===== src/rtl/sum_frame_serializer_if.sv =====
// Sample handshake and serial-output bundle between the adder side and the frame serializer.
// The serializer takes the slave view and the upstream/observer side takes the master view.
interface sum_frame_serializer_if #(
  parameter int SAMPLE_W = 5
);
  logic [SAMPLE_W-1:0] sum_i;
  logic                sum_valid_i;
  logic                sum_ready_o;
  logic                ser_o;
  logic                ser_frame_o;
  logic                frame_done_o;
  logic                overflow_o;

  modport master (
    output sum_i, sum_valid_i,
    input  sum_ready_o, ser_o, ser_frame_o, frame_done_o, overflow_o
  );

  modport slave (
    input  sum_i, sum_valid_i,
    output sum_ready_o, ser_o, ser_frame_o, frame_done_o, overflow_o
  );
endinterface


===== src/rtl/sum_frame_serializer.sv =====
// Sums FRAME_LEN adder samples into a saturating total and shifts it out MSB-first
// as {start=1, total, even parity} on a single serial pin.
module sum_frame_serializer #(
  parameter int SAMPLE_W  = 5,
  parameter int FRAME_LEN = 4,
  parameter int ACC_W     = 8
) (
  input  logic                  clk,
  input  logic                  rst,
  sum_frame_serializer_if.slave bus
);

  localparam int CNT_W   = $clog2(FRAME_LEN + 1);
  localparam int BIT_W   = $clog2(ACC_W + 3);
  localparam int SUM_W   = ((ACC_W > SAMPLE_W) ? ACC_W : SAMPLE_W) + 1;
  localparam int SHIFT_W = ACC_W + 2;

  localparam logic [CNT_W-1:0] CNT_LAST  = CNT_W'(FRAME_LEN - 1);
  localparam logic [BIT_W-1:0] BIT_LAST  = BIT_W'(ACC_W + 1);
  localparam logic [BIT_W-1:0] BIT_PREV  = BIT_W'(ACC_W);
  localparam logic [SUM_W-1:0] SUM_MAX   = SUM_W'((1 << ACC_W) - 1);
  localparam logic [ACC_W-1:0] ACC_MAX   = {ACC_W{1'b1}};

  typedef enum logic [0:0] {
    ST_ACCUM = 1'b0,
    ST_SEND  = 1'b1
  } state_t;

  function automatic logic f_even_parity(input logic [ACC_W-1:0] i_data);
    return ^i_data;
  endfunction

  state_t             r_state,     w_state_nxt;
  logic [ACC_W-1:0]   r_acc,       w_acc_nxt;
  logic [CNT_W-1:0]   r_cnt,       w_cnt_nxt;
  logic [BIT_W-1:0]   r_bit_cnt,   w_bit_cnt_nxt;
  logic [SHIFT_W-1:0] r_shift,     w_shift_nxt;
  logic               r_ready,     w_ready_nxt;
  logic               r_frame,     w_frame_nxt;
  logic               r_done,      w_done_nxt;
  logic               r_ovf,       w_ovf_nxt;

  logic [SUM_W-1:0]   w_sum;
  logic               w_sat;
  logic [ACC_W-1:0]   w_acc_final;

  // The wide adder makes any carry past ACC_W visible so the total can clamp.
  assign w_sum       = SUM_W'(r_acc) + SUM_W'(bus.sum_i);
  assign w_sat       = (w_sum > SUM_MAX);
  assign w_acc_final = w_sat ? ACC_MAX : w_sum[ACC_W-1:0];

  // Next-state and next-output logic for the accumulate/send FSM.
  always_comb begin
    w_state_nxt   = r_state;
    w_acc_nxt     = r_acc;
    w_cnt_nxt     = r_cnt;
    w_bit_cnt_nxt = r_bit_cnt;
    w_shift_nxt   = r_shift;
    w_ready_nxt   = r_ready;
    w_frame_nxt   = r_frame;
    w_done_nxt    = 1'b0;
    w_ovf_nxt     = r_ovf;
    case (r_state)
      ST_ACCUM: begin
        if (bus.sum_valid_i && r_ready) begin
          w_ovf_nxt = r_ovf | w_sat;
          if (r_cnt == CNT_LAST) begin
            w_shift_nxt   = {1'b1, w_acc_final, f_even_parity(w_acc_final)};
            w_acc_nxt     = '0;
            w_cnt_nxt     = '0;
            w_bit_cnt_nxt = '0;
            w_state_nxt   = ST_SEND;
            w_ready_nxt   = 1'b0;
            w_frame_nxt   = 1'b1;
          end else begin
            w_acc_nxt = w_acc_final;
            w_cnt_nxt = r_cnt + CNT_W'(1);
          end
        end else begin
          w_acc_nxt = r_acc;
        end
      end
      ST_SEND: begin
        // Zero fill leaves the register clear, so ser_o idles low after the parity bit.
        w_shift_nxt = {r_shift[SHIFT_W-2:0], 1'b0};
        if (r_bit_cnt == BIT_LAST) begin
          w_state_nxt   = ST_ACCUM;
          w_bit_cnt_nxt = '0;
          w_ready_nxt   = 1'b1;
          w_frame_nxt   = 1'b0;
        end else begin
          w_bit_cnt_nxt = r_bit_cnt + BIT_W'(1);
          w_done_nxt    = (r_bit_cnt == BIT_PREV);
        end
      end
      default: begin
        w_state_nxt   = ST_ACCUM;
        w_bit_cnt_nxt = '0;
        w_shift_nxt   = '0;
        w_ready_nxt   = 1'b1;
        w_frame_nxt   = 1'b0;
      end
    endcase
  end

  // State, datapath and output registers; rst drops any partial total or frame.
  always_ff @(posedge clk) begin
    if (rst) begin
      r_state   <= ST_ACCUM;
      r_acc     <= '0;
      r_cnt     <= '0;
      r_bit_cnt <= '0;
      r_shift   <= '0;
      r_ready   <= 1'b1;
      r_frame   <= 1'b0;
      r_done    <= 1'b0;
      r_ovf     <= 1'b0;
    end else begin
      r_state   <= w_state_nxt;
      r_acc     <= w_acc_nxt;
      r_cnt     <= w_cnt_nxt;
      r_bit_cnt <= w_bit_cnt_nxt;
      r_shift   <= w_shift_nxt;
      r_ready   <= w_ready_nxt;
      r_frame   <= w_frame_nxt;
      r_done    <= w_done_nxt;
      r_ovf     <= w_ovf_nxt;
    end
  end

  assign bus.sum_ready_o  = r_ready;
  assign bus.ser_o        = r_shift[SHIFT_W-1];
  assign bus.ser_frame_o  = r_frame;
  assign bus.frame_done_o = r_done;
  assign bus.overflow_o   = r_ovf;

endmodule

===== src/flat_wrapper.sv =====
// flat-port wrapper written by rule: the top's interface ports become plain ports
module sum_frame_serializer_flat 
#(
  parameter int SAMPLE_W  = 5,
  parameter int FRAME_LEN = 4,
  parameter int ACC_W     = 8
)
  (clk, rst, bus_sum_i, bus_sum_valid_i, bus_sum_ready_o, bus_ser_o, bus_ser_frame_o, bus_frame_done_o, bus_overflow_o);
  sum_frame_serializer_if #(.SAMPLE_W(SAMPLE_W)) bus_i ();
  input  logic clk;
  input  logic rst;
  input wire logic [$bits(bus_i.sum_i)-1:0] bus_sum_i;
  input wire logic [$bits(bus_i.sum_valid_i)-1:0] bus_sum_valid_i;
  output wire logic [$bits(bus_i.sum_ready_o)-1:0] bus_sum_ready_o;
  output wire logic [$bits(bus_i.ser_o)-1:0] bus_ser_o;
  output wire logic [$bits(bus_i.ser_frame_o)-1:0] bus_ser_frame_o;
  output wire logic [$bits(bus_i.frame_done_o)-1:0] bus_frame_done_o;
  output wire logic [$bits(bus_i.overflow_o)-1:0] bus_overflow_o;
  assign bus_i.sum_i = bus_sum_i;
  assign bus_i.sum_valid_i = bus_sum_valid_i;
  assign bus_sum_ready_o = bus_i.sum_ready_o;
  assign bus_ser_o = bus_i.ser_o;
  assign bus_ser_frame_o = bus_i.ser_frame_o;
  assign bus_frame_done_o = bus_i.frame_done_o;
  assign bus_overflow_o = bus_i.overflow_o;
  sum_frame_serializer #(.SAMPLE_W(SAMPLE_W), .FRAME_LEN(FRAME_LEN), .ACC_W(ACC_W)) u_core (.clk(clk), .rst(rst), .bus(bus_i));
endmodule

===== config.mk =====
export PLATFORM = asap7
export DESIGN_NAME = sum_frame_serializer_flat
export DESIGN_NICKNAME = d
export VERILOG_FILES = /design/src/rtl/sum_frame_serializer_if.sv /design/src/rtl/sum_frame_serializer.sv /design/src/flat_wrapper.sv
export SDC_FILE = /design/constraint.sdc
export NUM_CORES = 1
export LEC_CHECK = 0
export ABC_AREA = 1
export BUFFER_PORTS_ARGS = -buffer_cell BUFx4_ASAP7_75t_R
export CORE_ASPECT_RATIO = 0.9
export CORE_MARGIN = 1.2
export CORE_UTILIZATION = 40
export CORNER = BC
export CTS_CLUSTER_SIZE = 14
export DETAILED_ROUTE_END_ITERATION = 12
export GPL_ROUTABILITY_DRIVEN = 0
export GPL_TIMING_DRIVEN = 0
export PLACE_DENSITY = 0.55
export SYNTH_ARGS = -nofsm -noshare
export SYNTH_HDL_FRONTEND = slang
export SYNTH_SLANG_ARGS = --single-unit

===== constraint.sdc =====
# times in ps, capacitances in fF
create_clock -name clk -period 275 [get_ports clk]
set_input_delay 41.25 -clock clk [delete_from_list [all_inputs] [get_ports clk]]
set_output_delay 41.25 -clock clk [all_outputs]
set_load 1 [all_outputs]

* Word-level counts from Yosys, hierarchy flattened
Index checks and enable logic that the tools add are counted.
** Word-level totals
- Bits in registers :: 30
- Logic and storage cells :: 49
- Output and inout port bits :: 5
** Operators by class
- Magnitude comparators :: 1
- Equality and inequality tests :: 6
- Add/sub/neg operators :: 3
- Reduce and logical (&&, ||, !) cells :: 6
- Mux-type cells :: 22
- Bitwise operators :: 2
** Operators with widths (number)
- $mux 10 :: 2
- $pmux 10 s2 :: 1
- $mux 8 :: 2
- $mux 4 :: 3
- $add 8x5->9 :: 1
- $gt 9x8->1 const B :: 1
- $mux 1 :: 9
- $eq 4x4->1 const B :: 2
- $pmux 4 s2 :: 1
- $reduce_xor 8->1 :: 1
- $pmux 1 s2 :: 3
- $add 4x1->4 const B :: 1
- $ne 2x1->1 const B :: 2
- $reduce_and 2->1 :: 2
- $add 3x1->3 const B :: 1
- $eq 3x2->1 const B :: 1
- $mux 3 :: 1
- $reduce_and 3->1 :: 1
- $reduce_or 3->1 :: 1
- $ne 2x2->1 const B :: 1
- $logic_and 1x1->1 :: 1
- $not 1->1 :: 1
- $or 1x1->1 :: 1

* Longest topological paths before layout
Gate-level depths: netlist of the first run.
- Depth after elaboration :: 7
- Depth in mapped cells :: 13

* Worst setup path before layout of the first run
Ideal clock, no wire load.
- Path type :: flip-flop to flip-flop
- Start :: register u_core.r_acc[0]
- End :: register u_core.r_shift[0]
- Path slack :: 32.2 ps
- Period minus slack after synthesis :: 242.8 ps
- Buffers on the path :: 0
- Arrival :: 227.5 ps
- Required time :: 259.8 ps
- Stages on the path, launching flop included :: 13
- Cell sequence :: DFFHQNx1 -> INVx1 -> NAND2x1 -> FAx1 -> INVx1 -> NOR3x1 -> OAI21x1 -> NAND2x1 -> NOR2x1 -> NOR2x1 -> XOR2x2 -> OAI21x1 -> OAI21x1
** On the way
- Longest elaborated chain between the ends :: 7
** Ends and longest elaborated chain
- start: declaration :: line sum_frame_serializer.sv:34 : logic [ACC_W-1:0] r_acc, w_acc_nxt;
- start signal: assignment :: line sum_frame_serializer.sv:120 : r_acc <= w_acc_nxt;
- $add 8x5->9 * :: line sum_frame_serializer.sv:48 : assign w_sum = SUM_W'(r_acc) + SUM_W'(bus.sum_i);
- $gt 9x8->1 :: line sum_frame_serializer.sv:49 : assign w_sat = (w_sum > SUM_MAX);
- $mux 8 * :: line sum_frame_serializer.sv:50 : assign w_acc_final = w_sat ? ACC_MAX : w_sum[ACC_W-1:0];
- $reduce_xor 8->1 * :: line sum_frame_serializer.sv:30 : return ^i_data;
- $mux 10 * :: line sum_frame_serializer.sv:67 : if (r_cnt == CNT_LAST) begin
- $mux 10 * :: line sum_frame_serializer.sv:65 : if (bus.sum_valid_i && r_ready) begin
- $pmux 10 s2 * :: line sum_frame_serializer.sv:63 : case (r_state)
- end signal: assignment :: line sum_frame_serializer.sv:123 : r_shift <= w_shift_nxt;
- end: declaration :: line sum_frame_serializer.sv:37 : logic [SHIFT_W-1:0] r_shift, w_shift_nxt;
Every way passes the cells marked *; elsewhere a longest branch is shown, timed or not. The select of a mux whose other input is x is not followed.
A chain may end at the register's enable or synchronous reset.

* Final worst setup path of the first run
Same ends and word-level chain as after synthesis.

==> results of run 1 <==
layout make-up:
type / instances / area share (%)
multi-input combinational: 143 / 52.50
timing repair buffer: 12 / 3.998
inverter: 41 / 6.045
buffer: 5 / 1.238
clock buffer: 8 / 2.332
tap: 56 / 5.331
sequential: 30 / 28.56
flip-flops by register name (all words and copies together) (netlist names):
register and flops:
u_core.r_shift 10, u_core.r_acc 8, u_core.r_bit_cnt 4, u_core.r_cnt 3, u_core.bus.frame_done_o 1, u_core.bus.overflow_o 1
u_core.bus.ser_frame_o 1, u_core.bus.sum_ready_o 1, u_core.r_state 1
worst register-to-register path: cells and delay by family, from the launching register on:
| kind | cells | stage delay, ps |
|---|---|---|
| compound gates | 3 | 33 |
| simple gates | 5 | 81 |
| xor+xnor | 1 | 27 |
| fa+ha+maj | 1 | 37 |
| flops | 1 | 42 |
| buf+inv | 2 | 34 |
power by group:
group          switching (mW)  internal (mW)  total, mW
Clock                  0.0587         0.0505      0.109
Sequential            0.00742          0.172      0.180
Combinational          0.0670         0.0643      0.131
per-layer routing:
layer | up-vias | GRT usage [%] | wire (um)
M7 | - | 0 | 0
M3 | 72 | 9.101 | 193
M5 | 0 | 1.599 | 10
M2 | 960 | 12.98 | 219
M4 | 13 | 1.943 | 35
M6 | 0 | 0 | 0
M1 | 747 | - | -
how the worst min path moves through the flow:
stage / endpoint / slack, ps
6_report: u_core.r_bit_cnt[1]$_SDFFE_PP0P_ / 17
5_1_grt: u_core.r_bit_cnt[1]$_SDFFE_PP0P_ / 15
4_1_cts: u_core.r_bit_cnt[1]$_SDFFE_PP0P_ / 16
3_5_place_dp: u_core.bus.sum_ready_o$_SDFFE_PP1P_ / 36
3_3_place_gp: u_core.bus.sum_ready_o$_SDFFE_PP1P_ / 36
2_1_floorplan: u_core.bus.sum_ready_o$_SDFFE_PP1P_ / 35
per-stage QoR:
step | hold slack [ps] | setup slack (ps) | cell area [um^2]
5_1_grt | 14.62 | 3.329 | 30.63
3_5_place_dp | 36.44 | 3.484 | 29.92
6_report | 16.78 | 14.59 | 30.63
3_3_place_gp | 36.01 | 3.119 | 29.92
2_1_floorplan | 35.22 | 32.24 | 27.06
4_1_cts | 16.01 | 13.37 | 30.63
cell usage after synthesis, drive strengths merged:
library cell,instances
INV,41
DFFHQN,30
NOR2,26
AND2,18
OAI21,14
AO22,13
NAND2,10
OAI22,10
AO21,8
AND3,7
AOI21,7
XOR2,7
OA21,6
XNOR2,6
BUF,5
OA211,2
AND5,1
AOI221,1
AOI22,1
FA,1
MAJ,1
NOR3,1
OR3,1
OR4,1
OR5,1
logic make-up after synthesis:
group | synth area share (%)
AOI/OAI and AO/OA | 27.75
xor gates and xnor gates | 7.920
adders and majority gates | 1.239
buffers and inverters | 8.244
DFF | 32.33
and+or+nand+nor | 22.52
==> flow_metrics.env, run 1 <==
export IMPL_cap_violations=0
export IMPL_syn_mean_instance_area_um2=0.1236
export IMPL_io_pin_count=13
export IMPL_worstPathRequired_ps=305
export IMPL_coreArea_um2=64.91
export IMPL_status="finished clean"
export IMPL_p_per_area_nw_per_um2=13720
export IMPL_rows=28
export IMPL_hold_depth=2
export IMPL_hold_class="in2reg"
export IMPL_rr_endpoint="u_core.r_shift[0]$_SDFFE_PP0P_"
export IMPL_synth_warnings=1
export IMPL_most_common_layout_cells="INVx1 (38), DFFHQNx1 (30), NOR2x1 (25)"
export IMPL_critical_path_top_delay_family="simple AND/OR/NAND/NOR gates"
export IMPL_fin_nets=247
export IMPL_fmax_mhz=3840
export IMPL_rsz0062_at_grt="false"
export IMPL_postCtsHoldBufs=0
export IMPL_irDropWorstVdd_mv=3.058
export IMPL_grt_pass1_wl_um=740
export IMPL_clock_sinks=30
export IMPL_die_y_um=10.20
export IMPL_synth_area_leaders="DFFHQNx1 (32%), NOR2x1 (8.1%), AO22x1 (6.3%), INVx1 (6.1%), OAI21x1 (6.0%)"
export IMPL_via_count=1792
export IMPL_path_cells="INVx1 > NAND2x1 > FAx1 > INVx1 > NOR3x1 > OAI21x1 > NAND2x1 > NOR2x1 > NOR2x1 > XOR2x2 > OAI21x1 > OAI21x1"
export IMPL_start_util_pct=41.69
export IMPL_final_layout_size_suffix_gt1_share_pct=27.62
export IMPL_finalCriticalPeriod_ps=260.4
export IMPL_tightest_slew_ps=59.44
export IMPL_synth_top_area_share_pct=32.33
export IMPL_reg2reg_slack_ps=15
export IMPL_n_antenna_cell=0
export IMPL_cts_resized=0
export IMPL_wirelength_um=457
export IMPL_synthesis_area_um2=27.06
export IMPL_wl_per_cell_um=1.549
export IMPL_clk_pin_slew_worst_paths_ps=22
export IMPL_synth_cell_types=33
export IMPL_tritoncts="done"
export IMPL_grt_max_degree=11
export IMPL_overflow=0
export IMPL_report_final_slew_viol_count=0
export IMPL_cpMaxStageDelayCell="DFFHQNx1"
export IMPL_ys_seq_area_share_pct=32.33
export IMPL_cp_end_kind="flip-flop"
export IMPL_fin_setup_tns_ps=0
export IMPL_grt_pass1_vias=1641
export IMPL_final_period_utilization_pct=94.69
export IMPL_syn_nets=228
export IMPL_arrival_ps=290
export IMPL_finalSetupViolations=0
export IMPL_crit_cells=12
export IMPL_rr_startpoint="u_core.r_acc[0]$_SDFFE_PP0P_"
export IMPL_worstSetupStartpointType="flip-flop"
export IMPL_hpwlAfterDp_um=362.6
export IMPL_clockRootBuffer="BUFx2"
export IMPL_finish_utilization_pct=47.19
export IMPL_die_area_um2=112.9
export IMPL_drcViolationCount=0
export IMPL_register_area_um2=8.748
export IMPL_p_leak_nw=19.18
export IMPL_grt_usage_pct=5.250
export IMPL_synth_top_area_cell="DFFHQNx1"
export IMPL_viasPerCell=6.075
export IMPL_cts_buffers=5
export IMPL_stdcell_count=295
export IMPL_worstSetupEndpoint="u_core.r_shift[0]$_SDFFE_PP0P_"
export IMPL_ys_ff_latch=30
export IMPL_worst_clock_skew_ps=2.946
export IMPL_path_max_fanout=3
export IMPL_critPathBufInv=2
export IMPL_dr_pass1_iters=2
export IMPL_final_antenna_net_count=0
export IMPL_max_slew_margin_pct=81.43
export IMPL_postCtsSetupBuffers=0
export IMPL_io_buffers=12
export IMPL_critical_path_most_common_cell="OAI21x1"
export IMPL_final_common_cell="INVx1"
export IMPL_synthCells=219
export IMPL_r2r_cells=12
export IMPL_critical_path_class="reg2reg"
export IMPL_area_growth_synth_to_final_pct=13.20
export IMPL_total_power_mw=0.4204
export IMPL_filler_cell_count=349
export IMPL_worstSkewPairLatency_ps=37
export IMPL_cts_max_path_buffers=2
export IMPL_htreeDepth=2
export IMPL_post_place_cells=287
export IMPL_drtIter0Drc=13
export IMPL_hold_violations=0
export IMPL_min_from="rst"
export IMPL_max_stage_delay_ps=42
export IMPL_crit_start="u_core.r_acc[0]$_SDFFE_PP0P_"
export IMPL_multi_input_area_um2=16.08
export IMPL_fp_dieW_um=11.07
Power figures use the tool's default switching activity.
==> run 2: changes to the inputs <==
- ABC_AREA: 1 -> default
- ABC_CLOCK_PERIOD_IN_PS: default -> 275
- PLACE_DENSITY: 0.55 -> default
==> run 2 against run 1 <==
Net effect: power is 1.7% higher; cell area shrank 1.6%; register-to-register slack worse by 4 ps; via count rose by 4.1%; combinational power about the same; critical endpoint unchanged; sequential power about the same.
==> flow_metrics.env, run 2 <==
export IMPL_worstPathRequired_ps=305
export IMPL_report_final_slew_viol_count=0
export IMPL_max_slew_margin_pct=80.94
export IMPL_yosys_cell_count_top_type="DFFHQNx1"
export IMPL_syn_mean_instance_area_um2=0.1310
export IMPL_synthTopCellsByCount="DFFHQNx1 (30), INVx1 (27), NOR2x1 (19)"
export IMPL_synth_warnings=1
export IMPL_path_max_fanout=4
export IMPL_filler_cell_count=317
export IMPL_synth_area_leaders="DFFHQNx1 (34%), NOR2x1 (6.4%), OA222x2 (6.1%), INVx1 (4.6%), AND2x2 (4.0%)"
export IMPL_grt_pass1_wl_um=790
export IMPL_synthesis_area_um2=25.94
export IMPL_dr_max_layer_used="M5"
export IMPL_max_flop_register="u_core.r_shift"
export IMPL_worstSkewPairLatency_ps=37
export IMPL_wl_per_cell_um=1.665
export IMPL_cts_buffers=5
export IMPL_final_period_utilization_pct=96.30
export IMPL_cap_violations=0
export IMPL_io_buffers=11
export IMPL_rsz0062_at_grt="true"
export IMPL_arrival_ps=295
export IMPL_start_util_pct=42.24
export IMPL_ys_flop_type="DFFHQNx1"
export IMPL_cts_max_path_buffers=2
export IMPL_postCtsHoldBufs=0
export IMPL_grt_max_degree=11
export IMPL_hpwlAfterDp_um=353.7
export IMPL_n_antenna_cell=0
export IMPL_grt_usage_pct=5.504
export IMPL_dr_pass1_iters=2
export IMPL_stdcell_count=278
export IMPL_die_y_um=10.04
export IMPL_synth_cell_types=42
export IMPL_tightest_slew_ps=60.99
export IMPL_reg2reg_slack_ps=10
export IMPL_hold_class="in2reg"
export IMPL_worstSetupStartpointType="flip-flop"
export IMPL_dr_wl_m4_um=23
export IMPL_drcViolationCount=0
export IMPL_critical_path_class="reg2reg"
export IMPL_overflow=0
export IMPL_routed_wl_m3_um=219
export IMPL_largest_register_ffs=10
export IMPL_most_common_layout_cells="DFFHQNx1 (30), INVx1 (27), NOR2x1 (18)"
export IMPL_wirelength_um=463
export IMPL_coreArea_um2=61.41
export IMPL_tritoncts="done"
export IMPL_grt_pass1_vias=1746
export IMPL_io_pin_count=13
export IMPL_wl_m2_um=203
export IMPL_clockRootBuffer="BUFx2"
export IMPL_synth_top_area_share_pct=33.73
export IMPL_pre_cts_slack_ps=-21.43
export IMPL_hold_ws_ps=17.44
export IMPL_ys_ff_latch=30
export IMPL_finalSetupViolations=0
export IMPL_ys_seq_area_share_pct=33.73
export IMPL_synthCells=198
export IMPL_status="finished clean"
export IMPL_htreeDepth=2
export IMPL_hold_violations=0
export IMPL_fmax_mhz=3776
export IMPL_rows=27
export IMPL_worst_clock_skew_ps=3.275
export IMPL_clk_pin_slew_worst_paths_ps=22
export IMPL_fin_ws_ps=10.17
export IMPL_area_growth_synth_to_final_pct=16.24
export IMPL_viasPerCell=6.709
export IMPL_p_leak_nw=19.59
export IMPL_clock_sinks=30
export IMPL_die_area_um2=109.3
export IMPL_finish_utilization_pct=49.10
export IMPL_drtIter0Drc=52
export IMPL_p_per_area_nw_per_um2=14180
export IMPL_finalCriticalPeriod_ps=264.8
export IMPL_synth_top_area_cell="DFFHQNx1"
export IMPL_fin_nets=232
export IMPL_final_common_cell="DFFHQNx1"
export IMPL_final_antenna_net_count=0
export IMPL_final_layout_size_suffix_gt1_share_pct=41.07
export IMPL_via_count=1865
export IMPL_post_place_cells=263
export IMPL_irDropWorstVdd_mv=2.484
export IMPL_cp_end_kind="flip-flop"
export IMPL_syn_nets=207
export IMPL_ys_async_sr_fraction_pct=0
export IMPL_top_regs="u_core.r_shift (10), u_core.r_acc (8), u_core.r_bit_cnt (4)"
export IMPL_fp_dieW_um=10.89
-- run 2: cell count changes in the layout (fill, tap and decap cells not counted), moves of 5 or more --
cell	before	now
AND2x2	17	12
AO22x1	13	0
BUFx3	1	7
INVx1	38	27
NOR2x1	25	18
OA222x2	0	9
OAI21x1	14	2
OR2x2	0	5
-- run 2: layout make-up --
type	count	area (um^2)	area share, %
Buffer	8	0.7436	2.466
Clock buffer	8	0.7873	2.611
Inverter	29	1.312	4.352
Multi-Input combinational cell	131	15.19	50.39
Sequential cell	30	8.748	29.01
Tap cell	54	1.575	5.222
Timing Repair Buffer	18	1.793	5.948
-- run 2: final timing paths --
| kind | from | to | cells after the start |
|---|---|---|---|
| setup / recovery | u_core.r_acc[0]$_SDFFE_PP0P_ | u_core.r_shift[0]$_SDFFE_PP0P_ | 13 |
| hold / removal | rst | u_core.r_shift[8]$_SDFFE_PP0P_ | 2 |
| setup reg to reg | u_core.r_acc[0]$_SDFFE_PP0P_ | u_core.r_shift[0]$_SDFFE_PP0P_ | 13 |
| hold reg to reg | u_core.bus.ser_frame_o$_SDFFE_PP0P_ | u_core.bus.ser_frame_o$_SDFFE_PP0P_ | 2 |
-- run 2: through the flow --
step | cell area [um^2] | setup TNS, ps | power (mW)
floorplan | 25.94 | -7.111 | 0.2941
global placement | 28.64 | -19.41 | 0.3073
detailed placement | 28.64 | -21.43 | 0.3084
CTS | 29.92 | 0 | 0.4283
global route | 30.15 | -1.350 | 0.4424
finish | 30.15 | 0 | 0.4277
-- run 2: timing repair --
item / in CTS / in global routing
pin swaps: 1 / 6
setup buffers: 5 / 2
gates resized for setup: 0 / 1
endpoints found under the setup margin: 1 / 3
-- run 2: cell families after synthesis --
logic type                 synth area share (%)
buffers and inverters                     7.926
xor gates and xnor gates                  6.352
adders and majority gates                 1.799
DFF                                       33.73
and+or+nand+nor                           24.34
AOI/OAI and AO/OA                         25.86
-- run 2: power by group --
part / internal [mW] / switching, mW
combinational: 0.0686 / 0.0610
sequential: 0.172 / 0.00611
clock: 0.0621 / 0.0578
total: 0.303 / 0.125
-- run 2: metal layers --
metal | vias to the layer above | track usage [%]
M1 | 733 | -
M2 | 1028 | 12.44
M3 | 85 | 10.58
M4 | 19 | 1.729
M5 | 0 | 1.937
M6 | 0 | 0
M7 | - | 0
-- run 2: worst max-delay path: stages, from the launching register on --
cell and delay (ps):
DFFHQNx1 41, INVx1 12, NAND2x1 11, FAx1 20, INVx1 9, MAJx2 20, MAJx2 20, OA21x2 22
BUFx6f 16, OAI22x1 11, XOR2x1 20, XNOR2x1 19, XOR2x1 16, AO32x1 18
==> run 3: changes to the inputs <==
- PLACE_DENSITY: default -> 0.57
==> run 3 against run 2 <==
Net effect: clock power about the same; critical path depth down 1; global-route usage is essentially flat; non-clock buffer count down 2; wire length is 0.86% lower; combinational power about the same; sequential power hardly changed; critical endpoint unchanged; largest power group unchanged.
==> flow_metrics.env, run 3 (same netlist as run 2, synthesis figures left out) <==
export IMPL_p_int_mw=0.3002
export IMPL_max_stage_delay_ps=41
export IMPL_via_count=1827
export IMPL_grt_pass1_wl_um=787
export IMPL_seqPwrFrac_pct=42.0
export IMPL_final_antenna_net_count=0
export IMPL_fin_setup_tns_ps=0
export IMPL_crit_cells=12
export IMPL_report_final_slew_viol_count=0
export IMPL_coreArea_um2=61.41
export IMPL_start_util_pct=42.24
export IMPL_top_regs="u_core.r_shift (10), u_core.r_acc (8), u_core.r_bit_cnt (4)"
export IMPL_crit_start="u_core.r_acc[0]$_SDFFE_PP0P_"
export IMPL_clk_pin_slew_worst_paths_ps=21
export IMPL_final_layout_size_suffix_gt1_share_pct=40.09
export IMPL_grt_max_degree=11
export IMPL_drcViolationCount=0
export IMPL_largest_register_ffs=10
export IMPL_n_antenna_cell=0
export IMPL_rows=27
export IMPL_critical_path_top_delay_family="compound AO/OA/AOI/OAI gates"
export IMPL_worstPathRequired_ps=311
export IMPL_wirelength_um=459
export IMPL_area_growth_synth_to_final_pct=15.12
export IMPL_arrival_ps=307
export IMPL_worstSetupStartpointType="flip-flop"
export IMPL_register_area_um2=8.748
export IMPL_clock_sinks=30
export IMPL_hpwlAfterDp_um=351.2
export IMPL_hold_violations=0
export IMPL_path_cells="INVx1 > NAND2x1 > FAx1 > INVx1 > MAJx2 > MAJx2 > OA21x2 > OR2x2 > AO32x2 > XNOR2x1 > XOR2x1 > AO32x1"
export IMPL_worstSetupEndpoint="u_core.r_shift[0]$_SDFFE_PP0P_"
export IMPL_overflow=0
export IMPL_rsz0062_at_grt="true"
export IMPL_grt_pass1_vias=1705
export IMPL_wl_m2_um=210
export IMPL_critical_path_class="reg2reg"
export IMPL_post_place_cells=263
export IMPL_multi_input_area_um2=15.13
export IMPL_p_switching_mw=0.1242
export IMPL_die_y_um=10.04
export IMPL_tritoncts="done"
export IMPL_tightest_slew_ps=60.90
export IMPL_routed_wl_m3_um=210
export IMPL_io_buffers=11
export IMPL_filler_cell_count=338
export IMPL_cp_end_kind="flip-flop"
export IMPL_drtIter0Drc=66
export IMPL_irDropWorstVdd_mv=2.487
export IMPL_status="finished clean"
export IMPL_fin_nets=230
export IMPL_final_common_cell="DFFHQNx1"
export IMPL_fp_dieW_um=10.89
export IMPL_finish_utilization_pct=48.62
export IMPL_finalSetupViolations=0
export IMPL_cpMaxStageDelayCell="DFFHQNx1"
export IMPL_pwr_share_comb_pct=29.8
export IMPL_most_common_layout_cells="DFFHQNx1 (30), INVx1 (27), NOR2x1 (19)"
export IMPL_io_pin_count=13
export IMPL_worstSkewPairLatency_ps=37
export IMPL_switching_share_pct=29.26
export IMPL_max_slew_margin_pct=80.97
export IMPL_hold_class="in2reg"
export IMPL_rr_startpoint="u_core.r_acc[0]$_SDFFE_PP0P_"
export IMPL_finalCriticalPeriod_ps=270.8
export IMPL_cts_resized=0
export IMPL_die_area_um2=109.3
export IMPL_fmax_mhz=3693
export IMPL_cts_buffers=5
export IMPL_dr_wl_m4_um=24
export IMPL_r2r_cells=12
export IMPL_rr_endpoint="u_core.r_shift[0]$_SDFFE_PP0P_"
export IMPL_wl_per_cell_um=1.663
export IMPL_max_flop_register="u_core.r_shift"
export IMPL_reg2reg_slack_ps=4
export IMPL_clockRootBuffer="BUFx2"
export IMPL_viasPerCell=6.620
export IMPL_worst_clock_skew_ps=2.687
export IMPL_postCtsHoldBufs=0
export IMPL_critPathBufInv=2
export IMPL_clkPwrFrac_pct=28.2
export IMPL_final_period_utilization_pct=98.46
export IMPL_stdcell_count=276
export IMPL_path_max_fanout=6
export IMPL_grt_usage_pct=5.510
export IMPL_cap_violations=0
export IMPL_p_per_area_nw_per_um2=14210
export IMPL_p_leak_nw=19.34
export IMPL_cts_max_path_buffers=2
export IMPL_dr_pass1_iters=4
export IMPL_htreeDepth=2
==> run 3: cell count changes in the layout (fill, tap and decap cells not counted), sizes merged <==
cell | previous run | this run
BUF | 34 | 32
==> run 3: stage by stage <==
stage	power, mW	setup WS [ps]	instance area, um^2	hold slack, ps
3_3_place_gp	0.3077	-19.65	28.64	45.63
5_1_grt	0.4372	-5.700	29.86	16.19
6_report	0.4244	4.222	29.86	18.33
2_1_floorplan	0.2941	-7.111	25.94	44.21
4_1_cts	0.4255	0.09384	29.68	17.46
3_5_place_dp	0.3093	-23.14	28.64	46.61
==> run 3: worst min path at each step <==
| stage | start | end | depth (start not counted) |
|---|---|---|---|
| 6_report | rst | u_core.r_shift[8]$_SDFFE_PP0P_ | 2 |
| 4_1_cts | rst | u_core.r_bit_cnt[2]$_SDFFE_PP0P_ | 2 |
| 3_3_place_gp | u_core.bus.ser_frame_o$_SDFFE_PP0P_ | u_core.bus.ser_frame_o$_SDFFE_PP0P_ | 2 |
| 3_5_place_dp | u_core.bus.ser_frame_o$_SDFFE_PP0P_ | u_core.bus.ser_frame_o$_SDFFE_PP0P_ | 2 |
| 2_1_floorplan | u_core.bus.ser_frame_o$_SDFFE_PP0P_ | u_core.bus.ser_frame_o$_SDFFE_PP0P_ | 2 |
| 5_1_grt | rst | u_core.r_shift[8]$_SDFFE_PP0P_ | 2 |
==> run 3: repair_timing <==
| item | 4_1_cts | 5_1_grt |
|---|---|---|
| pin swaps | 3 | 2 |
| setup endpoints to repair | 1 | 2 |
| setup buffers | 3 | 2 |
==> run 3: cell type report <==
class                           count  share of cell area (%)
Clock buffer                        8                   2.637
Inverter                           29                   4.395
Buffer                              8                   2.490
Timing Repair Buffer               16                   5.225
Sequential cell                    30                   29.30
Tap cell                           54                   5.273
Multi-Input combinational cell    131                   50.68
==> run 3: metal layers <==
layer,vias up,part of all wire [%],GRT usage (%)
M3,65,46,10.21
M4,15,5.2,1.945
M7,-,0,0
M1,729,-,-
M5,0,3.1,1.627
M6,0,0,0
M2,1018,46,12.96
==> run 3: power groups by stage <==
stage	logic, mW	registers (mW)	clock network (mW)
floorplan	0.110	0.184	0
global placement	0.122	0.185	0
detailed placement	0.124	0.185	0
CTS	0.126	0.178	0.121
global route	0.132	0.179	0.127
finish	0.127	0.178	0.119
